This design was run with a modified .lib file in place of the original IHP SG13G2 PDK's. Gate delays, capacitances and power were changed (see the excerpt below), so these are not the results of the original IHP SG13G2. The PDK's .lef, .gds and wire RC files are unchanged.

--- src/rtl/uart_tx_sched_if.sv ---
// Requester-side and serializer-side signals of the shared UART transmit scheduler.
// The scheduler takes the slave view; the requesters and the uart_send hookup take the master view.
interface uart_tx_sched_if #(
    parameter int N   = 4,
    parameter int IDW = 2
);
    logic [N-1:0]   req;
    logic [8*N-1:0] req_data;
    logic [N-1:0]   ack;
    logic [IDW-1:0] grant_id;
    logic           busy;
    logic           uart_start;
    logic [7:0]     uart_data;

    modport master (
        output req, req_data,
        input  ack, grant_id, busy, uart_start, uart_data
    );

    modport slave (
        input  req, req_data,
        output ack, grant_id, busy, uart_start, uart_data
    );
endinterface

--- src/rtl/uart_tx_sched.sv ---
// Round-robin scheduler sharing one uart_send serializer among N byte requesters.
// uart_send has no busy output, so each frame is timed locally with a down-counter.
//
//   state   | meaning
//   --------+---------------------------------------------------------------
//   ST_IDLE | line free; grant the first requester at or after ptr
//   ST_WAIT | frame (or post-reset holdoff) on the line; cnt counts it down
module uart_tx_sched #(
    parameter int unsigned N            = 4,
    parameter int unsigned IDW          = 2,
    parameter int unsigned FRAME_CYCLES = 52200
) (
    input  logic           clk_i,
    input  logic           rst_i,
    uart_tx_sched_if.slave bus
);
    typedef enum logic {
        ST_IDLE,
        ST_WAIT
    } state_e;

    localparam logic [31:0] CNT_RELOAD = 32'(FRAME_CYCLES - 1);

    state_e         state_q;
    logic [31:0]    cnt_q;
    logic [IDW-1:0] ptr_q;
    logic           busy_q;
    logic           start_q;
    logic [N-1:0]   ack_q;
    logic [7:0]     data_q;
    logic [IDW-1:0] gid_q;

    logic           found_d;
    logic [IDW-1:0] win_id_d;
    logic [7:0]     win_data_d;
    logic [N-1:0]   onehot_d;
    logic [IDW-1:0] ptr_d;

    logic [7:0] req_byte [N];

    for (genvar g = 0; g < N; g++) begin : g_bytes
        assign req_byte[g] = bus.req_data[8*g +: 8];
    end

    // Search starts at ptr and wraps, so the winner is the first requester after the last grant.
    always_comb begin
        logic [IDW-1:0] idx;
        idx        = '0;
        found_d    = 1'b0;
        win_id_d   = '0;
        win_data_d = 8'h00;
        onehot_d   = '0;
        ptr_d      = ptr_q;
        for (int unsigned k = 0; k < N; k++) begin
            idx = IDW'((32'(ptr_q) + k) % N);
            if (!found_d && bus.req[idx]) begin
                found_d       = 1'b1;
                win_id_d      = idx;
                win_data_d    = req_byte[idx];
                onehot_d[idx] = 1'b1;
                ptr_d         = IDW'((32'(idx) + 32'd1) % N);
            end
        end
    end

    // Reset enters WAIT so a frame left in flight inside uart_send drains before the next start.
    always_ff @(posedge clk_i) begin
        if (rst_i) begin
            state_q <= ST_WAIT;
            cnt_q   <= CNT_RELOAD;
            ptr_q   <= '0;
            busy_q  <= 1'b1;
            start_q <= 1'b0;
            ack_q   <= '0;
            data_q  <= 8'h00;
            gid_q   <= '0;
        end else begin
            start_q <= 1'b0;
            ack_q   <= '0;
            unique case (state_q)
                ST_IDLE: begin
                    if (found_d) begin
                        state_q <= ST_WAIT;
                        cnt_q   <= CNT_RELOAD;
                        ptr_q   <= ptr_d;
                        busy_q  <= 1'b1;
                        start_q <= 1'b1;
                        ack_q   <= onehot_d;
                        data_q  <= win_data_d;
                        gid_q   <= win_id_d;
                    end else begin
                        busy_q <= 1'b0;
                    end
                end
                ST_WAIT: begin
                    if (cnt_q == 32'd0) begin
                        state_q <= ST_IDLE;
                        busy_q  <= 1'b0;
                    end else begin
                        cnt_q <= cnt_q - 32'd1;
                    end
                end
                default: begin
                    state_q <= ST_WAIT;
                    cnt_q   <= CNT_RELOAD;
                    busy_q  <= 1'b1;
                end
            endcase
        end
    end

    assign bus.ack        = ack_q;
    assign bus.grant_id   = gid_q;
    assign bus.busy       = busy_q;
    assign bus.uart_start = start_q;
    assign bus.uart_data  = data_q;
endmodule

--- src/flat_wrapper.sv ---
// flat-port wrapper written by rule: the top's interface ports become plain ports
module uart_tx_sched_flat 
#(
    parameter int unsigned N            = 4,
    parameter int unsigned IDW          = 2,
    parameter int unsigned FRAME_CYCLES = 52200
)
  (clk_i, rst_i, bus_req, bus_req_data, bus_ack, bus_grant_id, bus_busy, bus_uart_start, bus_uart_data);
  uart_tx_sched_if #(.N(N), .IDW(IDW)) bus_i ();
  input  logic clk_i;
  input  logic rst_i;
  input wire logic [$bits(bus_i.req)-1:0] bus_req;
  input wire logic [$bits(bus_i.req_data)-1:0] bus_req_data;
  output wire logic [$bits(bus_i.ack)-1:0] bus_ack;
  output wire logic [$bits(bus_i.grant_id)-1:0] bus_grant_id;
  output wire logic [$bits(bus_i.busy)-1:0] bus_busy;
  output wire logic [$bits(bus_i.uart_start)-1:0] bus_uart_start;
  output wire logic [$bits(bus_i.uart_data)-1:0] bus_uart_data;
  assign bus_i.req = bus_req;
  assign bus_i.req_data = bus_req_data;
  assign bus_ack = bus_i.ack;
  assign bus_grant_id = bus_i.grant_id;
  assign bus_busy = bus_i.busy;
  assign bus_uart_start = bus_i.uart_start;
  assign bus_uart_data = bus_i.uart_data;
  uart_tx_sched #(.N(N), .IDW(IDW), .FRAME_CYCLES(FRAME_CYCLES)) u_core (.clk_i(clk_i), .rst_i(rst_i), .bus(bus_i));
endmodule
--- config.mk ---
export PLATFORM = ihp-sg13g2
export DESIGN_NAME = uart_tx_sched_flat
export DESIGN_NICKNAME = d
export VERILOG_FILES = /design/src/rtl/uart_tx_sched_if.sv /design/src/rtl/uart_tx_sched.sv /design/src/flat_wrapper.sv
export SDC_FILE = /design/constraint.sdc
export NUM_CORES = 1
export LEC_CHECK = 0
export BUFFER_PORTS_ARGS = -buffer_cell sg13g2_buf_2
export CORE_AREA = 20 20 139 142
export DETAILED_ROUTE_END_ITERATION = 12
export DIE_AREA = 0 0 159 162
export GPL_TIMING_DRIVEN = 0
export LIB_FILES = /design/modified/sg13g2_stdcell_typ_1p20V_25C.lib
export MAX_ROUTING_LAYER = Metal4
export PLACE_DENSITY = 0.67
export SLEW_MARGIN = 20
export SYNTH_ARGS = -nofsm -noshare
export SYNTH_HDL_FRONTEND = slang
export SYNTH_SLANG_ARGS = --single-unit
--- constraint.sdc ---
create_clock -name clk_i -period 1.1 [get_ports clk_i]
set_clock_uncertainty 0.05 [all_clocks]
set_input_delay 0.11 -clock clk_i [delete_from_list [all_inputs] [get_ports clk_i]]
set_output_delay 0.11 -clock clk_i [all_outputs]
set_load 0.005 [all_outputs]
--- ihp-sg13g2_excerpts/config.mk ---
# Some lines of ihp-sg13g2/config.mk
# A value set with ?= is a default, which the design's own settings replace.
export DONT_USE_CELLS += \
sg13g2_lgcp_1 \
sg13g2_sighold \
sg13g2_slgcp_1 \
sg13g2_dfrbp_2
export IO_PLACER_V ?= Metal2
export IO_PLACER_H ?= Metal3
export CORE_MARGIN ?= 17.5
export PLACE_DENSITY ?= 0.65
export MIN_ROUTING_LAYER    ?= Metal2
export MAX_ROUTING_LAYER    ?= Metal5
--- ihp-sg13g2_excerpts/tech.lef ---
# Some lines of ihp-sg13g2/lef/sg13g2_tech.lef
LAYER Metal1
  TYPE ROUTING ;
  DIRECTION HORIZONTAL ;
  PITCH 0.42 ;
  WIDTH 0.16 ;
END Metal1
LAYER Metal2
  TYPE ROUTING ;
  DIRECTION VERTICAL ;
  PITCH 0.48 ;
  WIDTH 0.20 ;
END Metal2
LAYER Metal3
  TYPE ROUTING ;
  DIRECTION HORIZONTAL ;
  PITCH 0.42 ;
  WIDTH 0.20 ;
END Metal3
LAYER Metal4
  TYPE ROUTING ;
  DIRECTION VERTICAL ;
  PITCH 0.48 ;
  WIDTH 0.20 ;
END Metal4
LAYER Metal5
  TYPE ROUTING ;
  DIRECTION HORIZONTAL ;
  PITCH 0.42 ;
  WIDTH 0.20 ;
END Metal5
# Some lines of ihp-sg13g2/lef/sg13g2_stdcell.lef
SITE CoreSite
  CLASS CORE ;
  SIZE 0.48 BY 3.78 ;
END CoreSite
--- ihp-sg13g2_excerpts/setRC.tcl ---
# Some lines of ihp-sg13g2/setRC.tcl
# kohm/um and pF/um, for estimates until the routed wires are extracted.
set_layer_rc -layer Metal2 -resistance 2.53519E-03 -capacitance 1.69121E-04
set_layer_rc -layer Metal3 -resistance 1.54329E-03 -capacitance 1.82832E-04
set_layer_rc -layer Metal4 -resistance 6.31424E-04 -capacitance 1.66454E-04
set_layer_rc -layer Metal5 -resistance 6.84051E-04 -capacitance 8.57431E-05
set_wire_rc -signal -resistance 2.07259E-03 -capacitance 1.73072E-04
set_wire_rc -clock -resistance 2.48603E-03 -capacitance 1.44812E-04
--- ihp-sg13g2_excerpts/modified/cells.lib ---
/* modified .lib: these are not the original PDK's values */
/* An excerpt, not the whole library; the values are the modified ones that the flow read. It holds,
   for a selection of cell families, the type with the most instances after synthesis of the first
   run. Some cells of the worst setup path after synthesis of the first run are included. Some of
   that path's arcs have their delay table, with only the index points near the path's slews and
   loads. Of an arc's conditions, only those that set its delay on the path are kept. Further tables
   are examples, with their first few index points only. Everything else is left out. */
/* /design/modified/sg13g2_stdcell_typ_1p20V_25C.lib (modified) */
library (sg13g2_stdcell_typ_1p20V_25C) {
  delay_model : table_lookup;
  capacitive_load_unit (1,pf);
  leakage_power_unit : "1pW";
  time_unit : "1ns";
  voltage_unit : "1V";
  input_threshold_pct_fall : 50;
  input_threshold_pct_rise : 50;
  nom_voltage : 1.2;
  output_threshold_pct_fall : 50;
  output_threshold_pct_rise : 50;
  slew_lower_threshold_pct_fall : 20;
  slew_lower_threshold_pct_rise : 20;
  slew_upper_threshold_pct_fall : 80;
  slew_upper_threshold_pct_rise : 80;
  power_lut_template (POWER_7x7ds1) {
    variable_1 : input_transition_time;
    variable_2 : total_output_net_capacitance;
  }
  lu_table_template (TIMING_DELAY_7x7ds1) {
    variable_1 : input_net_transition;
    variable_2 : total_output_net_capacitance;
  }
  power_lut_template (passive_POWER_7x1ds1) {
    variable_1 : input_transition_time;
  }
  cell (sg13g2_a21o_1) {
    area : 12.7008;
    pin (X) {
      direction : "output";
      function : "((A1*A2)+B1)";
      timing () {
        related_pin : "A2";
        timing_sense : positive_unate;
        timing_type : combinational;
        when : "!B1";
        cell_rise (TIMING_DELAY_7x7ds1) {
          index_1 ("0.0186, 0.0966");
          index_2 ("0.001, 0.0234, 0.039");
          values ( \
            "0.0779156, 0.142856, 0.183248", \
            "0.108478, 0.173808, 0.214198" \
          );
        }
      }
      timing () {
        related_pin : "B1";
        timing_sense : positive_unate;
        timing_type : combinational;
        when : "(A1 * !A2)";
        cell_rise (TIMING_DELAY_7x7ds1) {
          index_1 ("0.0186, 0.0966, 0.174");
          index_2 ("0.001, 0.0234");
          values ( \
            "0.0486624, 0.109647", \
            "0.0799927, 0.142413", \
            "0.099544, 0.164111" \
          );
        }
      }
    }
    pin (A1) {
      direction : "input";
      capacitance : 0.00334262;
    }
    pin (A2) {
      direction : "input";
      capacitance : 0.00345303;
    }
    pin (B1) {
      direction : "input";
      capacitance : 0.0032369;
    }
  }
  cell (sg13g2_a21oi_1) {
    area : 9.072;
    cell_leakage_power : 109.898;
    pin (Y) {
      direction : "output";
      function : "!((A1*A2)+B1)";
      internal_power () {
        related_pin : "B1";
        rise_power (POWER_7x7ds1) {
          index_1 ("0.0186, 0.0966, 0.174");
          index_2 ("0.001, 0.0234, 0.039");
          values ( \
            "0.00310874, 0.003729, 0.00367178", \
            "0.00302634, 0.00338401, 0.00345059", \
            "0.00323981, 0.0032779, 0.00336038" \
          );
        }
      }
    }
    pin (A1) {
      direction : "input";
      capacitance : 0.00370712;
    }
    pin (A2) {
      direction : "input";
      capacitance : 0.00375087;
    }
    pin (B1) {
      direction : "input";
      capacitance : 0.0035403;
    }
  }
  cell (sg13g2_and2_1) {
    area : 9.072;
    cell_leakage_power : 149.995;
    pin (X) {
      direction : "output";
      function : "(A*B)";
      timing () {
        related_pin : "A";
        timing_sense : positive_unate;
        timing_type : combinational;
        cell_rise (TIMING_DELAY_7x7ds1) {
          index_1 ("0.0186, 0.0966");
          index_2 ("0.001, 0.0234");
          values ( \
            "0.0477342, 0.097259", \
            "0.0709108, 0.121136" \
          );
        }
      }
    }
    pin (A) {
      direction : "input";
      capacitance : 0.00284767;
    }
    pin (B) {
      direction : "input";
      capacitance : 0.00284045;
    }
  }
  cell (sg13g2_buf_1) {
    area : 7.2576;
    cell_leakage_power : 98.1821;
    pin (X) {
      direction : "output";
      function : "A";
    }
    pin (A) {
      direction : "input";
      capacitance : 0.0027387;
    }
  }
  cell (sg13g2_buf_2) {
    area : 9.072;
    pin (X) {
      direction : "output";
      function : "A";
      timing () {
        related_pin : "A";
        timing_sense : positive_unate;
        timing_type : combinational;
        cell_fall (TIMING_DELAY_7x7ds1) {
          index_1 ("0.0186, 0.0966");
          index_2 ("0.001, 0.0468");
          values ( \
            "0.0476172, 0.095603", \
            "0.0759164, 0.124916" \
          );
        }
      }
    }
    pin (A) {
      direction : "input";
      capacitance : 0.0031693;
    }
  }
  cell (sg13g2_dfrbpq_1) {
    area : 48.9888;
    cell_leakage_power : 689.197;
    pin (Q) {
      direction : "output";
      function : "IQ";
      timing () {
        related_pin : "CLK";
        timing_sense : non_unate;
        timing_type : rising_edge;
        cell_fall (TIMING_DELAY_7x7ds1) {
          index_1 ("0.0186, 0.0966");
          index_2 ("0.001, 0.0234");
          values ( \
            "0.0817711, 0.110833", \
            "0.101704, 0.130832" \
          );
        }
      }
    }
    pin (CLK) {
      direction : "input";
      capacitance : 0.00324053;
      internal_power () {
        rise_power (passive_POWER_7x1ds1) {
          index_1 ("0.0186, 0.0966, 0.174");
          values ( \
            "0.013919, 0.0134322, 0.0134655" \
          );
        }
      }
    }
    pin (D) {
      direction : "input";
      capacitance : 0.00166096;
    }
    pin (RESET_B) {
      direction : "input";
      capacitance : 0.00595139;
    }
    ff (IQ,IQN) {
      clear : "RESET_B'";
      clocked_on : "CLK";
      next_state : "D";
    }
  }
  cell (sg13g2_inv_1) {
    area : 5.4432;
    cell_leakage_power : 54.1828;
    pin (Y) {
      direction : "output";
      function : "!(A)";
      timing () {
        related_pin : "A";
        timing_sense : negative_unate;
        timing_type : combinational;
        cell_rise (TIMING_DELAY_7x7ds1) {
          index_1 ("0.0186, 0.0966, 0.174");
          index_2 ("0.001, 0.0234, 0.039");
          values ( \
            "0.0148066, 0.0611258, 0.0922586", \
            "0.02868, 0.0917129, 0.124086", \
            "0.0356107, 0.115942, 0.152091" \
          );
        }
      }
    }
    pin (A) {
      direction : "input";
      capacitance : 0.00301082;
    }
  }
  cell (sg13g2_mux2_1) {
    area : 18.144;
    cell_leakage_power : 226.632;
    pin (X) {
      direction : "output";
      function : "(!S*A0)+(S*A1)";
      timing () {
        related_pin : "A0";
        timing_sense : positive_unate;
        timing_type : combinational;
        cell_rise (TIMING_DELAY_7x7ds1) {
          index_1 ("0.0186, 0.0966");
          index_2 ("0.001, 0.0234");
          values ( \
            "0.06221, 0.117818", \
            "0.0901744, 0.146045" \
          );
        }
      }
    }
    pin (A0) {
      direction : "input";
      capacitance : 0.00344788;
    }
    pin (A1) {
      direction : "input";
      capacitance : 0.00357692;
    }
    pin (S) {
      direction : "input";
      capacitance : 0.00626238;
    }
  }
  cell (sg13g2_nand2_1) {
    area : 7.2576;
    cell_leakage_power : 107.244;
    pin (Y) {
      direction : "output";
      function : "!(A*B)";
      timing () {
        related_pin : "A";
        timing_sense : negative_unate;
        timing_type : combinational;
        cell_rise (TIMING_DELAY_7x7ds1) {
          index_1 ("0.0186, 0.0966");
          index_2 ("0.001, 0.0234, 0.039");
          values ( \
            "0.022718, 0.0868603, 0.130096", \
            "0.0437056, 0.129513, 0.174291" \
          );
        }
      }
    }
    pin (A) {
      direction : "input";
      capacitance : 0.00277049;
    }
    pin (B) {
      direction : "input";
      capacitance : 0.002859;
    }
  }
  cell (sg13g2_nor2_1) {
    area : 7.2576;
    cell_leakage_power : 84.582;
    pin (Y) {
      direction : "output";
      function : "!(A+B)";
      timing () {
        related_pin : "A";
        timing_sense : negative_unate;
        timing_type : combinational;
        cell_rise (TIMING_DELAY_7x7ds1) {
          index_1 ("0.0186, 0.0966");
          index_2 ("0.001, 0.0234, 0.039");
          values ( \
            "0.0302025, 0.1245, 0.189141", \
            "0.0472396, 0.146909, 0.211767" \
          );
        }
      }
    }
    pin (A) {
      direction : "input";
      capacitance : 0.00346638;
    }
    pin (B) {
      direction : "input";
      capacitance : 0.00332773;
    }
  }
  cell (sg13g2_o21ai_1) {
    area : 9.072;
    cell_leakage_power : 106.378;
    pin (Y) {
      direction : "output";
      function : "!((A1+A2)*B1)";
      timing () {
        related_pin : "A1";
        timing_sense : negative_unate;
        timing_type : combinational;
        cell_rise (TIMING_DELAY_7x7ds1) {
          index_1 ("0.0186, 0.0966, 0.174");
          index_2 ("0.001, 0.0234, 0.039");
          values ( \
            "0.0394365, 0.13194, 0.195281", \
            "0.0562555, 0.151059, 0.214566", \
            "0.0671916, 0.167421, 0.231161" \
          );
        }
      }
      internal_power () {
        related_pin : "B1";
        rise_power (POWER_7x7ds1) {
          index_1 ("0.0186, 0.0966, 0.174");
          index_2 ("0.001, 0.0234, 0.039");
          values ( \
            "0.00277909, 0.00362184, 0.00360933", \
            "0.00252741, 0.00323452, 0.00329847", \
            "0.00277073, 0.00299714, 0.0032209" \
          );
        }
      }
    }
    pin (A1) {
      direction : "input";
      capacitance : 0.00441673;
    }
    pin (A2) {
      direction : "input";
      capacitance : 0.00437619;
    }
    pin (B1) {
      direction : "input";
      capacitance : 0.00420462;
    }
  }
  cell (sg13g2_or2_1) {
    area : 9.072;
    cell_leakage_power : 130.98;
    pin (X) {
      direction : "output";
      function : "(A+B)";
    }
    pin (A) {
      direction : "input";
      capacitance : 0.00318469;
    }
    pin (B) {
      direction : "input";
      capacitance : 0.00296328;
    }
  }
  cell (sg13g2_or3_1) {
    area : 12.7008;
    pin (X) {
      direction : "output";
      function : "(A+B+C)";
      timing () {
        related_pin : "B";
        timing_sense : positive_unate;
        timing_type : combinational;
        cell_fall (TIMING_DELAY_7x7ds1) {
          index_1 ("0.0186, 0.0966, 0.174");
          index_2 ("0.001, 0.0234");
          values ( \
            "0.105048, 0.166537", \
            "0.128143, 0.189852", \
            "0.145279, 0.208285" \
          );
        }
      }
    }
    pin (A) {
      direction : "input";
      capacitance : 0.00334656;
    }
    pin (B) {
      direction : "input";
      capacitance : 0.00326064;
    }
    pin (C) {
      direction : "input";
      capacitance : 0.00309997;
    }
  }
  cell (sg13g2_or4_1) {
    area : 14.5152;
    pin (X) {
      direction : "output";
      function : "(A+B+C+D)";
      timing () {
        related_pin : "A";
        timing_sense : positive_unate;
        timing_type : combinational;
        cell_fall (TIMING_DELAY_7x7ds1) {
          index_1 ("0.0186, 0.0966");
          index_2 ("0.001, 0.0234");
          values ( \
            "0.152786, 0.224099", \
            "0.174258, 0.245554" \
          );
        }
      }
    }
    pin (A) {
      direction : "input";
      capacitance : 0.00333833;
    }
    pin (B) {
      direction : "input";
      capacitance : 0.00322132;
    }
    pin (C) {
      direction : "input";
      capacitance : 0.00317906;
    }
    pin (D) {
      direction : "input";
      capacitance : 0.00307315;
    }
  }
  cell (sg13g2_or4_2) {
    area : 16.3296;
    pin (X) {
      direction : "output";
      function : "(A+B+C+D)";
      timing () {
        related_pin : "A";
        timing_sense : positive_unate;
        timing_type : combinational;
        cell_fall (TIMING_DELAY_7x7ds1) {
          index_1 ("0.0186, 0.0966, 0.174");
          index_2 ("0.001, 0.0468");
          values ( \
            "0.189997, 0.276368", \
            "0.211463, 0.297678", \
            "0.22747, 0.313958" \
          );
        }
      }
    }
    pin (A) {
      direction : "input";
      capacitance : 0.00331262;
    }
    pin (B) {
      direction : "input";
      capacitance : 0.00321872;
    }
    pin (C) {
      direction : "input";
      capacitance : 0.00317791;
    }
    pin (D) {
      direction : "input";
      capacitance : 0.0030677;
    }
  }
  cell (sg13g2_tiehi) {
    area : 7.2576;
    cell_leakage_power : 38.9043;
    pin (L_HI) {
      direction : "output";
      function : "1";
    }
  }
}
The following results are with the modified .lib, not the original.
# Word level (Yosys, flattened, before mapping)
# Index checks and enable logic that the tools add are counted.
[word_totals] register_bits=51 in_bits=38 elab_cells=112
[classes] addsub=7 magnitude_cmp=12 n_eq_ne=3 n_mux=56 bitwise_logic=9 n_reduce_logical=17
[ops] operator="8-bit 2-to-1 mux" count=12
[ops] operator="8-bit binary-select mux with 2-bit select" count=4
[ops] operator="32-bit 2-to-1 mux" count=2
[ops] operator="32-bit case mux with 2 select lines" count=1
[ops] operator="32-bit logical NOT" count=1
[ops] operator="32-bit by 1-bit subtractor with 32-bit output, second input constant" count=1
[ops] operator="2-bit 2-to-1 mux" count=8
[ops] operator="4-bit 2-to-1 mux" count=4
[ops] operator="1-bit 2-to-1 mux" count=15
[ops] operator="3-bit >= comparator, second input constant" count=4
[ops] operator="2-bit by 3-bit less-than comparator with 1-bit output, second input constant" count=4
[ops] operator="2-bit NOT with 3-bit output" count=4
[ops] operator="4-bit bitwise OR" count=3
[ops] operator="2-bit by 1-bit adder with 2-bit output, second input constant" count=4
[ops] operator="1-bit binary-select mux with 2-bit select" count=4
[ops] operator="1-bit demux with 2-bit select" count=4
[ops] operator="2-bit by 1-bit >= comparator with 1-bit output, second input constant" count=4
[ops] operator="1-bit logical AND" count=7
[ops] operator="2-bit adder, second input constant" count=2
[ops] operator="2-bit inequality test, second input constant" count=2
[ops] operator="1-bit case mux with 2 select lines" count=2
[ops] operator="2-bit AND reduction" count=2
[ops] operator="4-bit nonzero test" count=1
[ops] operator="1-bit logical NOT" count=3
[ops] operator="5 further kinds" count=6

# Longest topological paths before layout
# Gate-level depths: netlist of the first run.
[depth] word_depth=14 mapped_depth=9

# Least setup slack after synthesis of the first run
# OpenSTA, ideal clock, no wires.
[synth_timing] kind="register -> register" startpoint="reg u_core.cnt_q[24]" endpoint="reg u_core.cnt_q[19]" setup_ns=0.062 t_arrival_ns=1.003 path_slack_ns=-0.014 path_stages_with_launch=8 path_buffers=1 path_cell_list="dfrbpq_1 > or4_1 > or3_1 > buf_2 > or4_2 > a21oi_2 > a21o_1 > a21o_1"
[synth_via] elab_chain_cells=3
[synth_rtl] item="from (decl)" line="uart_tx_sched.sv:25" text="logic [31:0] cnt_q;"
[synth_rtl] item="from (signal assigned)" line="uart_tx_sched.sv:100" text="cnt_q <= cnt_q - 32'd1;"
[synth_rtl] item="32-bit logical NOT" line="uart_tx_sched.sv:96" text="if (cnt_q == 32'd0) begin"
[synth_rtl] item="2-bit inequality test (no line)"
[synth_rtl] item="2-bit AND reduction (no line)"
# No other way between the ends.
# A chain may end at the register's enable or synchronous reset.

# Worst setup path in the final report of the first run
[layout_timing] startpoint="reg u_core.cnt_q[27]" endpoint="reg u_core.cnt_q[0]"
# Same word-level chain as after synthesis.

# Use of the excerpt's cells after synthesis of the first run
[synth_cells_by_type] cell_type="a21oi_1" count=65 area_um2=589.7
[synth_cells_by_type] cell_type="dfrbpq_1" count=51 area_um2=2498.4
[synth_cells_by_type] cell_type="o21ai_1" count=48 area_um2=435.5
[synth_cells_by_type] cell_type="nor2_1" count=28 area_um2=203.2
[synth_cells_by_type] cell_type="buf_1" count=27 area_um2=196.0
[synth_cells_by_type] cell_type="nand2_1" count=26 area_um2=188.7
[synth_cells_by_type] cell_type="mux2_1" count=18 area_um2=326.6
[synth_cells_by_type] cell_type="inv_1" count=14 area_um2=76.2
[synth_cells_by_type] cell_type="or2_1" count=8 area_um2=72.6
[synth_cells_by_type] cell_type="a21o_1" count=7 area_um2=88.9
[synth_cells_by_type] cell_type="or3_1" count=6 area_um2=76.2
[synth_cells_by_type] cell_type="buf_2" count=6 area_um2=54.4
[synth_cells_by_type] cell_type="or4_1" count=5 area_um2=72.6
[synth_cells_by_type] cell_type="and2_1" count=5 area_um2=45.4
[synth_cells_by_type] cell_type="or4_2" count=1 area_um2=16.3
[synth_cells_by_type] cell_type="tiehi" count=1 area_um2=7.3
[synth_cells_by_type] cell_type="types not in the excerpt (18)" count=108 area_um2=1213.2
[synth_cells_by_type] cell_type="all cells" count=424 area_um2=6161.0

# Slew, load and delay along the worst setup path after synthesis of the first run
# OpenSTA, ideal clock, no wires.
[synth_launch] kind="register -> register" launch_clk_at_ns=0.0000
[synth_path_arcs] cell_type="dfrbpq_1" pins="CLK -> Q" edges="rise -> fall" input_transition_ns=0.0000 fanout=5 output_load_pF=0.0173 cell_delay_ns=0.0982 out_arrival_ns=0.0982
[synth_path_arcs] cell_type="or4_1" pins="A -> X" edges="fall -> fall" input_transition_ns=0.0325 fanout=2 output_load_pF=0.0065 cell_delay_ns=0.1740 out_arrival_ns=0.2722
[synth_path_arcs] cell_type="or3_1" pins="B -> X" edges="fall -> fall" input_transition_ns=0.0436 fanout=1 output_load_pF=0.0031 cell_delay_ns=0.1182 out_arrival_ns=0.3904
[synth_path_arcs] cell_type="buf_2" pins="A -> X" edges="fall -> fall" input_transition_ns=0.0285 fanout=9 output_load_pF=0.0326 cell_delay_ns=0.0844 out_arrival_ns=0.4749
[synth_path_arcs] cell_type="or4_2" pins="A -> X" edges="fall -> fall" input_transition_ns=0.0481 fanout=5 output_load_pF=0.0235 cell_delay_ns=0.2405 out_arrival_ns=0.7154
[synth_path_arcs] cell_type="a21oi_2" pins="A2 -> Y" edges="fall -> rise" input_transition_ns=0.0712 fanout=5 output_load_pF=0.0193 cell_delay_ns=0.1150 out_arrival_ns=0.8304
[synth_path_arcs] cell_type="a21o_1" pins="B1 -> X" edges="rise -> rise" input_transition_ns=0.1023 fanout=1 output_load_pF=0.0035 cell_delay_ns=0.0884 out_arrival_ns=0.9188
[synth_path_arcs] cell_type="a21o_1" pins="A2 -> X" edges="rise -> rise" input_transition_ns=0.0289 fanout=1 output_load_pF=0.0016 cell_delay_ns=0.0838 out_arrival_ns=1.0027
[synth_path_end] t_arrival_ns=1.0027 t_required_ns=0.9884 path_slack_ns=-0.0143

The following results are with the modified .lib, not the original.
==> reports/metrics.csv, run 1 <==
stage,metric,value,unit
logic_synthesis,Synth Area per Inst,14.53,um^2
placement,Post-Place Cells,550,
logic_synthesis,post-synthesis cell area,6162,um^2
sta,Pins Over Slew Limit,0,
sta,fmax,893.1,MHz
sta,Final min period,1.120,ns
worst_setup_path,critical path peak fanout,4,
clocking,"Clk Latency, worst-skew pair",0.19,ns
floorplanning,core area,13890,um^2
floorplanning,# IOs,54,
detailed_routing,post-route ant nets,0,
pwr,Leakage,316.4,nW
detailed_routing,TritonRoute pass-1 iters,4,
pwr,Comb pwr share,7.0,%
sta,Tcrit/Tclk final,101.8,%
pwr,Seq pwr share,70.7,%
logic_synthesis,post-synthesis sequential area ratio,40.55,%
floorplanning,n_taps,0,
detailed_routing,Vias/cell,6.306,
pwr,Max rail drop VDD,0.005986,V
grt,number of global-route vias before repair,3674,
worst_setup_path,crit path launch type,flop,
floorplanning,starting density of the core,44.35,%
pwr,cell area power density,564.0,nW/um^2
logic_synthesis,YS warnings,1,
worst_setup_path,critical path class,flop to flop,
cells_and_area,share of cells above drive strength 1,21.79,%
cells_and_area,n_diodes,0,
run_status,failing checks,setup timing,
placement,Post-DP HPWL,11420,um
detailed_routing,detailed router's first-iteration violation count,386,
pwr,Net Switching,637.4,uW
grt,Metal2 Usage GRT,20.06,%
clocking,H-tree depth,3,
grt,largest net degree at the start of global routing,9,
logic_synthesis,Synth Instances,424,
detailed_routing,WL/cell,25.82,um
grt,Metal4 Usage GRT,0.2324,%
pwr,Clock power frac,22.3,%
grt,gr ovfl total,0,
detailed_routing,vias post-DR,3733,
placement,Placer Congestion,0.7250,
grt,Metal3 Use GR,12.32,%
grt,GRT Total Usage,11.02,%
detailed_routing,total routed wirelength,15290,um
min_path,Worst Hold Class,input pin to flop,
worst_setup_path,CP arrival,1.19,ns
grt,initial antenna violation count,0,
grt,grt peak-use layer,Metal2,
sta,max-fanout violation count,0,
placement,Buffers on Ports,51,
clocking,clock buffer depth,2,
sta,Final Hold Fails,0,
run_status,status,"finished, violations left",
clocking,TritonCTS buffer count,9,
pwr,Int Pwr,3.735,mW
floorplanning,Die Width,159,um
clocking,Worst-path clk slew,0.04,ns
placement,"worst slack, placed",-0.4231,ns
job,Max-cap violations,0,
worst_setup_path,Setup crit end kind,flop,
floorplanning,die height,162,um
cells_and_area,final std cells w/o fill,592,
sta,slack of the critical path,-0.01969,ns
logic_synthesis,Yosys cell types,34,
logic_synthesis,Yosys reg bits,51,
clocking,CTS root buf,buf_4,
clocking,clk sinks,51,
sta,"Setup violations, final",7,
sta,RSZ-0062 raised after global routing,true,
clocking,CTS tree,done,
worst_setup_path,R2R cell count,8,
sta,slew margin rel.,86.87,%
detailed_routing,DRC errors left,0,
worst_setup_path,WP data required,1.17,ns
sta,worst-margin pin slew,0.3292,ns
pwr,sw frac,14.58,%
cells_and_area,Area Growth Syn to Fin,25.82,%
grt,global-route wire length before repair,23460,um
floorplanning,die area,25760,um^2
floorplanning,Rows,31,
cells_and_area,Nets,627,
min_path,Hold Path Cell Cnt,2,
==> final timing paths <==
path	slack (ns)	endpoint	from
setup / recovery	-0.02	u_core.cnt_q[0]$_SDFFE_PP1P_	u_core.cnt_q[27]$_SDFFE_PP0P_
hold / removal	0.009	u_core.bus.ack[3]$_SDFF_PP0_	bus_req[3]
setup reg to reg	-0.02	u_core.cnt_q[0]$_SDFFE_PP1P_	u_core.cnt_q[27]$_SDFFE_PP0P_
hold reg to reg	0.12	u_core.cnt_q[29]$_SDFFE_PP0P_	u_core.cnt_q[29]$_SDFFE_PP0P_
==> what timing repair did <==
item,in CTS,in global routing
pin swaps,14,21
setup buffers,21,14
gates resized for setup,33,21
hold buffers,0,0
endpoints found under the setup margin,49,39
==> power by group through the flow <==
stage | logic, mW | clock network [mW] | registers, mW
after floorplan | 0.178 | 0 | 3.13
after global placement | 0.271 | 0 | 3.13
after detailed placement | 0.288 | 0 | 3.13
after CTS | 0.304 | 0.997 | 3.09
after global routing | 0.328 | 1.06 | 3.09
final | 0.306 | 0.973 | 3.09
==> worst max-delay path, cell delays in order (launching register included) <==
cell      delay [ns]
dfrbpq_2        0.11
or4_1           0.17
or3_1           0.16
or4_2           0.25
a21oi_2         0.12
buf_2           0.09
inv_2           0.03
nor2_2          0.04
a21oi_2         0.03
==> sequential cells by signal, summed over array words and instances (netlist names) <==
signal / cells
u_core.bus.busy: 1
u_core.bus.uart_start: 1
u_core.bus.uart_data: 8
u_core.state_q: 1
u_core.bus.grant_id: 2
u_core.ptr_q: 2
u_core.bus.ack: 4
u_core.cnt_q: 32
==> final cells by class <==
class / count / area, um^2
fill: 810 / 6140
multi-input combinational: 323 / 3353
sequential: 51 / 2506
timing repair buffer: 110 / 1025
tie: 51 / 370.1
buffer: 29 / 244.9
clock buffer: 14 / 176.0
inverter: 14 / 78.02
==> stage by stage <==
stage	util (%)	setup TNS, ns	total power, mW	hold slack [ns]	cell area (um^2)
after detailed placement	51.60	-11.29	3.415	0.1121	7169
after global routing	55.81	-1.003	4.479	0.003784	7753
after CTS	54.85	0	4.392	0.004060	7620
final	55.81	-0.05879	4.373	0.009462	7753
after global placement	50.29	-3.940	3.398	0.1119	6987
after floorplan	-	0	3.304	0.1013	6525
==> Yosys cell counts (all sizes together) <==
master | n | share of area, %
a21o | 7 | 1.4
a21oi | 67 | 10
a221oi | 2 | 0.47
a22oi | 18 | 3.2
and2 | 5 | 0.74
and3 | 3 | 0.62
and4 | 1 | 0.24
buf | 35 | 5.2
dfrbpq | 51 | 41
inv | 14 | 1.2
mux2 | 18 | 5.3
nand2 | 28 | 3.4
nand2b | 7 | 1.0
nand3 | 18 | 2.7
nand3b | 6 | 1.2
nand4 | 10 | 1.8
nor2 | 29 | 3.5
nor2b | 4 | 0.59
nor3 | 17 | 2.6
nor4 | 15 | 3.2
o21ai | 48 | 7.1
or2 | 8 | 1.2
or3 | 6 | 1.2
or4 | 6 | 1.4
tiehi | 1 | 0.12
==> metal layers <==
metal   share of wire [%]  routed length (um)
Metal2                 50                7719
Metal3                 44                6735
Metal4                5.4                 833
Metal5                  0                   0
==> layout by cell type (no fill, tap or decap), drive strengths merged <==
cell type | Yosys | final
and2 | 5 | 5
and4 | 1 | 1
nor3 | 17 | 17
or4 | 6 | 6
dfrbpq | 51 | 51
a22oi | 18 | 18
a221oi | 2 | 2
inv | 14 | 14
o21ai | 48 | 48
nor2 | 29 | 29
or3 | 6 | 6
tiehi | 1 | 51
nand3b | 6 | 6
nand3 | 18 | 18
nand4 | 10 | 10
buf | 35 | 153
a21oi | 67 | 67
a21o | 7 | 7
or2 | 8 | 8
nand2b | 7 | 7
nor4 | 15 | 15
and3 | 3 | 3
mux2 | 18 | 18
nor2b | 4 | 4
nand2 | 28 | 28
==> cell families (layout without fill, tap and decap cells) <==
logic type | after synthesis | after routing | synth area share (%)
other cells | 1 | 51 | 0.1178
mux | 18 | 18 | 5.301
flops | 51 | 51 | 40.55
compound gates | 142 | 142 | 22.19
buf+inv | 49 | 167 | 6.420
simple gates | 163 | 163 | 25.42
Note: power is estimated with default switching activity, not from simulation.
==> inputs of run 2 (changes only) <==
Settings changed: SETUP_SLACK_MARGIN from default to 0.2.
The following results are with the modified .lib, not the original.
==> reports/metrics.csv, run 2 (synthesized netlist as in run 1, its figures left out) <==
stage,metric,value,unit,change
run_status,status,"finished, violations left",,
run_status,failing checks,setup timing,,
floorplanning,die area,25760,um^2,unchanged
sta,RSZ-0062 raised after global routing,true,,
worst_setup_path,Critical Path Sink,u_core.cnt_q[22]$_SDFFE_PP0P_,,
placement,Post-DP HPWL,11140,um,-2.4%
grt,number of global-route vias before repair,3790,,+3.2%
cells_and_area,"commonest non-fill, non-tap cell in the layout",buf_2,,
sta,Final Hold Fails,0,,unchanged
pwr,sw frac,14.71,%,+0.13 points
min_path,Worst Hold Class,input pin to flop,,
clocking,H-tree depth,3,,unchanged
worst_setup_path,FF-to-FF End,u_core.cnt_q[22]$_SDFFE_PP0P_,,
detailed_routing,vias post-DR,3869,,+3.6%
sta,max-fanout violation count,0,,unchanged
worst_setup_path,R2R cell count,10,,+2
placement,Placer Congestion,0.7217,,-0.46%
detailed_routing,detailed router's first-iteration violation count,374,,-3.1%
sta,fmax,878.1,MHz,-1.7%
floorplanning,starting density of the core,44.35,%,unchanged
pwr,Comb pwr share,7.6,%,+0.6 points
sta,worst-margin pin slew,0.2351,ns,-0.09410 ns
floorplanning,Die Width,159,um,unchanged
worst_setup_path,largest delay contributor family on the critical path,simple AND/OR/NAND/NOR gates,,
sta,WHS,0.04174,ns,+0.03228 ns
detailed_routing,DRC errors left,0,,unchanged
detailed_routing,TritonRoute pass-1 iters,5,,+1
pwr,Seq pwr share,70.2,%,-0.5 points
worst_setup_path,"reg-to-reg slack, setup",-0.04,ns,-0.02 ns
detailed_routing,total routed wirelength,15860,um,+3.7%
worst_setup_path,WP buf/inv,4,,+2
grt,global-route wire length before repair,23910,um,+1.9%
clocking,Worst-path clk slew,0.04,ns,about the same
grt,gr ovfl total,0,,unchanged
worst_setup_path,"critical path, cell by cell",or4_1 > or3_1 > buf_2 > buf_8 > or4_2 > a21oi_2 > buf_1 > buf_2 > o21ai_1 > o21ai_1,,
cells_and_area,"commonest non-fill, non-tap cells in the layout","buf_2 (81), tiehi (51), buf_1 (49)",,
sta,slew margin rel.,90.62,%,+3.8 points
floorplanning,# IOs,54,,unchanged
grt,largest net degree at the start of global routing,9,,unchanged
worst_setup_path,Worst Setup SP,u_core.cnt_q[27]$_SDFFE_PP0P_,,
detailed_routing,post-route ant nets,0,,unchanged
grt,initial antenna violation count,0,,unchanged
worst_setup_path,"Max stage delay cell, worst path",or4_2,,
placement,Buffers on Ports,51,,unchanged
cells_and_area,n_diodes,0,,unchanged
cells_and_area,Area Growth Syn to Fin,38.13,%,
detailed_routing,WL/cell,25.83,um,about the same
worst_setup_path,CP arrival,1.21,ns,+0.02 ns
sta,Final min period,1.139,ns,+0.01909 ns
floorplanning,n_taps,0,,unchanged
pwr,Max rail drop VDD,0.01349,V,+130%
grt,GRT Total Usage,11.17,%,+0.16 points
worst_setup_path,Setup crit end kind,flop,,
cells_and_area,share of cells above drive strength 1,30.46,%,+8.7 points
job,Max-cap violations,0,,unchanged
pwr,Leakage,306.2,nW,-3.2%
pwr,Net Switching,647.7,uW,+1.6%
sta,"Setup violations, final",8,,+1
placement,Post-Place Cells,550,,unchanged
worst_setup_path,Crit path largest cell delay,0.19,ns,-0.06 ns
pwr,cell area power density,517.5,nW/um^2,-8.3%
pwr,Int Pwr,3.756,mW,+0.57%
cells_and_area,Nets,649,,+3.5%
clocking,clk sinks,51,,unchanged
sta,Pins Over Slew Limit,0,,unchanged
cells_and_area,max FFs per register,32,,unchanged
worst_setup_path,critical path class,flop to flop,,
cells_and_area,Top reg by flops,u_core.cnt_q,,
sta,slack of the critical path,-0.03877,ns,-0.01909 ns
cells_and_area,# fillers,730,,-9.9%
clocking,CTS tree,done,,
worst_setup_path,critical path peak fanout,3,,-1
worst_setup_path,RR Startpoint,u_core.cnt_q[27]$_SDFFE_PP0P_,,
clocking,clock buffer depth,2,,unchanged
sta,Tcrit/Tclk final,103.5,%,+1.7 points
worst_setup_path,CP Depth,10,,+2
pwr,Clock power frac,22.1,%,-0.2 points
worst_setup_path,crit path launch type,flop,,
floorplanning,Rows,31,,unchanged
cells_and_area,final std cells w/o fill,614,,+3.7%
detailed_routing,Vias/cell,6.301,,about the same
clocking,"Clk Latency, worst-skew pair",0.19,ns,about the same
floorplanning,die height,162,um,unchanged
floorplanning,core area,13890,um^2,unchanged
clocking,TritonCTS buffer count,9,,unchanged
worst_setup_path,WP data required,1.17,ns,about the same
clocking,CTS root buf,buf_4,,
-- run 2: cell count changes in the layout (fill, tap and decap cells not counted), moves of 2 or more --
cell | previous run | this run
buf_16 | 1 | 3
nor4_2 | 6 | 9
dfrbpq_1 | 47 | 42
dfrbpq_2 | 4 | 9
a21oi_1 | 62 | 48
buf_4 | 12 | 18
buf_1 | 56 | 49
nand2_1 | 26 | 19
a21oi_2 | 5 | 19
nand2_2 | 2 | 9
buf_8 | 4 | 23
nor4_1 | 9 | 6
-- run 2: worst reg2reg max path: stages, from the launching register on --
cell      delay [ns]
dfrbpq_2        0.10
or4_1           0.17
or3_1           0.12
buf_2           0.07
buf_8           0.06
or4_2           0.19
a21oi_2         0.10
buf_1           0.08
buf_2           0.07
o21ai_1         0.04
o21ai_1         0.02
-- run 2: area by class of cell --
class	instances	area, um^2	share of cell area [%]
buffer	35	493.5	5.798
clock buffer	14	176.0	2.068
inverter	14	79.83	0.9380
multi-input combinational	323	3500	41.12
sequential	51	2515	29.55
tie	51	370.1	4.349
timing repair buffer	126	1377	16.18
-- run 2: timing repair --
action | CTS | global route
hold buffers | 1 | 0
pin swaps | 16 | 25
hold endpoints to repair | 1 | 0
setup buffers | 32 | 17
resized for setup | 67 | 70
setup endpoints to repair | 51 | 49
gates cloned | 0 | 0
-- run 2: worst min-delay path by stage --
stage	slack (ns)	to	depth (start not counted)	from
after floorplan	0.10	u_core.cnt_q[29]$_SDFFE_PP0P_	2	u_core.cnt_q[29]$_SDFFE_PP0P_
after global placement	0.11	u_core.cnt_q[29]$_SDFFE_PP0P_	2	u_core.cnt_q[29]$_SDFFE_PP0P_
after detailed placement	0.11	u_core.cnt_q[29]$_SDFFE_PP0P_	2	u_core.cnt_q[29]$_SDFFE_PP0P_
after CTS	0.04	u_core.bus.uart_data[5]$_SDFFE_PP0P_	3	bus_req_data[29]
after global routing	0.03	u_core.bus.uart_data[5]$_SDFFE_PP0P_	3	bus_req_data[29]
final	0.04	u_core.bus.uart_data[5]$_SDFFE_PP0P_	3	bus_req_data[29]
-- run 2: through the flow --
| step | worst slack, ns | TNS, ns | utilization [%] | cell area (um^2) | power (mW) |
|---|---|---|---|---|---|
| 2_1_floorplan | 0.03392 | 0 | - | 6566 | 3.305 |
| 3_3_place_gp | -0.1341 | -1.579 | 50.59 | 7029 | 3.397 |
| 3_5_place_dp | -0.4599 | -9.522 | 51.90 | 7210 | 3.414 |
| 4_1_cts | -0.01382 | -0.05506 | 57.22 | 7949 | 4.393 |
| 5_1_grt | -0.07852 | -0.7777 | 61.26 | 8511 | 4.521 |
| 6_report | -0.03877 | -0.1404 | 61.26 | 8511 | 4.404 |
-- run 2: per-layer routing --
metal / GRT usage (%) / routed length, um / up-vias
Metal1: - / - / 1905
Metal2: 19.95 / 7830 / 1793
Metal3: 12.82 / 7070 / 171
Metal4: 0.1967 / 958 / 0
Metal5: - / 0 / -
-- run 2: power groups by stage --
stage               registers (mW)  logic [mW]  clock network, mW
floorplan                     3.13       0.179                  0
global placement              3.13       0.270                  0
detailed placement            3.13       0.287                  0
CTS                           3.09       0.302               1.00
global route                  3.09       0.362               1.07
finish                        3.09       0.337              0.974
==> inputs of run 3 (changes only) <==
Settings changed: CORE_AREA 20 20 139 142 to 20 20 146 149, DIE_AREA 0 0 159 162 to 0 0 166 169, PLACE_DENSITY 0.67 to default.
The following results are with the modified .lib, not the original.
==> reports/metrics.csv, run 3 (synthesized netlist as in run 1, its figures left out) <==
stage,metric,value,unit,change
clocking,clk sinks,51,,unchanged
grt,number of global-route vias before repair,3877,,+2.3%
detailed_routing,post-route ant nets,0,,unchanged
placement,Placer Congestion,0.6999,,-3.0%
sta,RSZ-0062 raised after global routing,true,,
pwr,Net Switching,653.8,uW,+0.95%
clocking,H-tree depth,3,,unchanged
clocking,CTS tree,done,,
min_path,Worst Hold Class,input pin to flop,,
floorplanning,die area,28050,um^2,+8.9%
pwr,sw frac,14.83,%,+0.13 points
placement,Placed Instance Area,7210,um^2,unchanged
grt,GRT Total Usage,10.50,%,-0.67 points
worst_setup_path,Worst Setup SP,u_core.cnt_q[24]$_SDFFE_PP0P_,,
detailed_routing,WL/cell,25.59,um,-0.92%
worst_setup_path,Critical Path Sink,u_core.cnt_q[19]$_SDFFE_PP0P_,,
pwr,Clock power frac,22.2,%,about the same
sta,worst-margin pin slew,0.3535,ns,+0.1184 ns
clocking,CTS root buf,buf_4,,
cells_and_area,"commonest non-fill, non-tap cells in the layout","buf_2 (88), buf_1 (63), tiehi (51)",,
cells_and_area,"commonest non-fill, non-tap cell in the layout",buf_2,,
clocking,TritonCTS buffer count,9,,unchanged
sta,Final min period,1.136,ns,-0.003140 ns
floorplanning,# IOs,54,,unchanged
worst_setup_path,critical path class,flop to flop,,
detailed_routing,total routed wirelength,16120,um,+1.7%
floorplanning,starting density of the core,39.28,%,-5.1 points
worst_setup_path,CP arrival,1.21,ns,about the same
sta,slew margin rel.,85.90,%,-4.7 points
worst_setup_path,Setup crit end kind,flop,,
sta,slack of the critical path,-0.03563,ns,+0.003140 ns
run_status,failing checks,setup timing,,
run_status,status,"finished, violations left",,
sta,max-fanout violation count,0,,unchanged
pwr,Int Pwr,3.754,mW,about the same
cells_and_area,Nets,665,,+2.5%
cells_and_area,n_diodes,0,,unchanged
sta,"Setup violations, final",11,,+3
worst_setup_path,"critical path, cell by cell",or4_1 > or3_1 > buf_2 > buf_8 > or4_2 > a21oi_2 > a21o_1 > a21o_1,,
detailed_routing,TritonRoute pass-1 iters,5,,unchanged
cells_and_area,Top reg by flops,u_core.cnt_q,,
pwr,Comb pwr share,7.7,%,about the same
sta,Final Hold Fails,0,,unchanged
grt,initial antenna violation count,0,,unchanged
floorplanning,n_taps,0,,unchanged
floorplanning,core area,15690,um^2,+13%
detailed_routing,vias post-DR,3937,,+1.8%
detailed_routing,Vias/cell,6.249,,-0.83%
placement,Buffers on Ports,51,,unchanged
clocking,Worst-path clk slew,0.04,ns,about the same
floorplanning,Rows,33,,+6.5%
detailed_routing,detailed router's first-iteration violation count,321,,-14%
worst_setup_path,crit path launch type,flop,,
grt,largest net degree at the start of global routing,9,,unchanged
placement,Post-DP HPWL,11250,um,+0.98%
worst_setup_path,R2R cell count,8,,-2
job,Max-cap violations,0,,unchanged
detailed_routing,DRC errors left,0,,unchanged
worst_setup_path,Crit path top cell by count,a21o_1,,
worst_setup_path,"reg-to-reg slack, setup",-0.04,ns,about the same
pwr,Seq pwr share,70.2,%,about the same
worst_setup_path,"Max stage delay cell, worst path",or4_2,,
grt,gr ovfl total,0,,unchanged
floorplanning,Die Width,166,um,+4.4%
sta,WHS,0.04209,ns,+0.0003447 ns
cells_and_area,final instance area,8729,um^2,+2.6%
sta,Pins Over Slew Limit,0,,unchanged
worst_setup_path,RR Startpoint,u_core.cnt_q[24]$_SDFFE_PP0P_,,
worst_setup_path,WP data required,1.17,ns,about the same
cells_and_area,max FFs per register,32,,unchanged
clocking,clock buffer depth,2,,unchanged
pwr,cell area power density,505.0,nW/um^2,-2.4%
pwr,Leakage,369.6,nW,+21%
cells_and_area,Area Growth Syn to Fin,41.67,%,
sta,Tcrit/Tclk final,103.2,%,-0.29 points
cells_and_area,share of cells above drive strength 1,31.11,%,+0.66 points
clocking,"Clk Latency, worst-skew pair",0.19,ns,about the same
worst_setup_path,Crit path largest cell delay,0.20,ns,about the same
worst_setup_path,FF-to-FF End,u_core.cnt_q[19]$_SDFFE_PP0P_,,
worst_setup_path,critical path peak fanout,4,,+1
pwr,Max rail drop VDD,0.01239,V,-8.1%
sta,fmax,880.6,MHz,+0.28%
cells_and_area,# fillers,896,,+23%
floorplanning,die height,169,um,+4.3%
grt,global-route wire length before repair,24690,um,+3.2%
run 3: repair_timing:
action,4_1_cts,5_1_grt
hold endpoints to repair,1,0
pin swaps,24,28
hold buffers,1,0
endpoints found under the setup margin,51,49
setup buffers,47,18
gates resized for setup,84,64
run 3: power groups by stage:
stage | clock (mW) | sequential, mW | combinational [mW]
6_report | 0.977 | 3.09 | 0.338
5_1_grt | 1.07 | 3.09 | 0.361
4_1_cts | 1.01 | 3.09 | 0.316
3_5_place_dp | 0 | 3.13 | 0.288
3_3_place_gp | 0 | 3.13 | 0.273
2_1_floorplan | 0 | 3.13 | 0.179
run 3: final cells by class:
class	count	area, um^2	area share (%)
Buffer	35	571.5	6.547
Clock buffer	14	176.0	2.016
Inverter	14	79.83	0.9146
Multi-Input combinational cell	323	3542	40.57
Sequential cell	51	2513	28.79
Tie cell	51	370.1	4.240
Timing Repair Buffer	142	1477	16.92
run 3: worst max-delay path, delay by kind of cell, from the launching register on:
kind | cells | cell delay (ns)
and+or+nand+nor | 3 | 0.49
AOI/OAI and AO/OA | 3 | 0.32
buffers and inverters | 2 | 0.13
DFF | 1 | 0.10
run 3: stage by stage:
step	util [%]	power, mW	instances	setup TNS [ns]	setup slack [ns]
6_report	55.64	4.409	630	-0.1449	-0.03563
5_1_grt	55.64	4.522	630	-1.407	-0.08800
4_1_cts	52.59	4.412	612	-0.6053	-0.07032
3_5_place_dp	45.96	3.415	550	-9.754	-0.4617
3_3_place_gp	44.81	3.400	525	-1.877	-0.1407
2_1_floorplan	-	3.305	474	0	0.03392
run 3: how the worst min path moves through the flow:
stage                                       start                                   end  slack, ns  depth (start not counted)
detailed placement  u_core.cnt_q[29]$_SDFFE_PP0P_         u_core.cnt_q[29]$_SDFFE_PP0P_       0.11                          2
global placement    u_core.cnt_q[29]$_SDFFE_PP0P_         u_core.cnt_q[29]$_SDFFE_PP0P_       0.11                          2
global route                     bus_req_data[25]  u_core.bus.uart_data[1]$_SDFFE_PP0P_       0.03                          3
finish                           bus_req_data[30]  u_core.bus.uart_data[6]$_SDFFE_PP0P_       0.04                          3
CTS                              bus_req_data[30]  u_core.bus.uart_data[6]$_SDFFE_PP0P_       0.04                          3
floorplan           u_core.cnt_q[29]$_SDFFE_PP0P_         u_core.cnt_q[29]$_SDFFE_PP0P_       0.10                          2
run 3: metal layers:
layer   wire length [um]  vias up  GRT usage [%]
Metal5                 0        -              -
Metal4              1134        0        0.09785
Metal3              7367      212          12.39
Metal2              7619     1782          18.38
Metal1                 -     1943              -
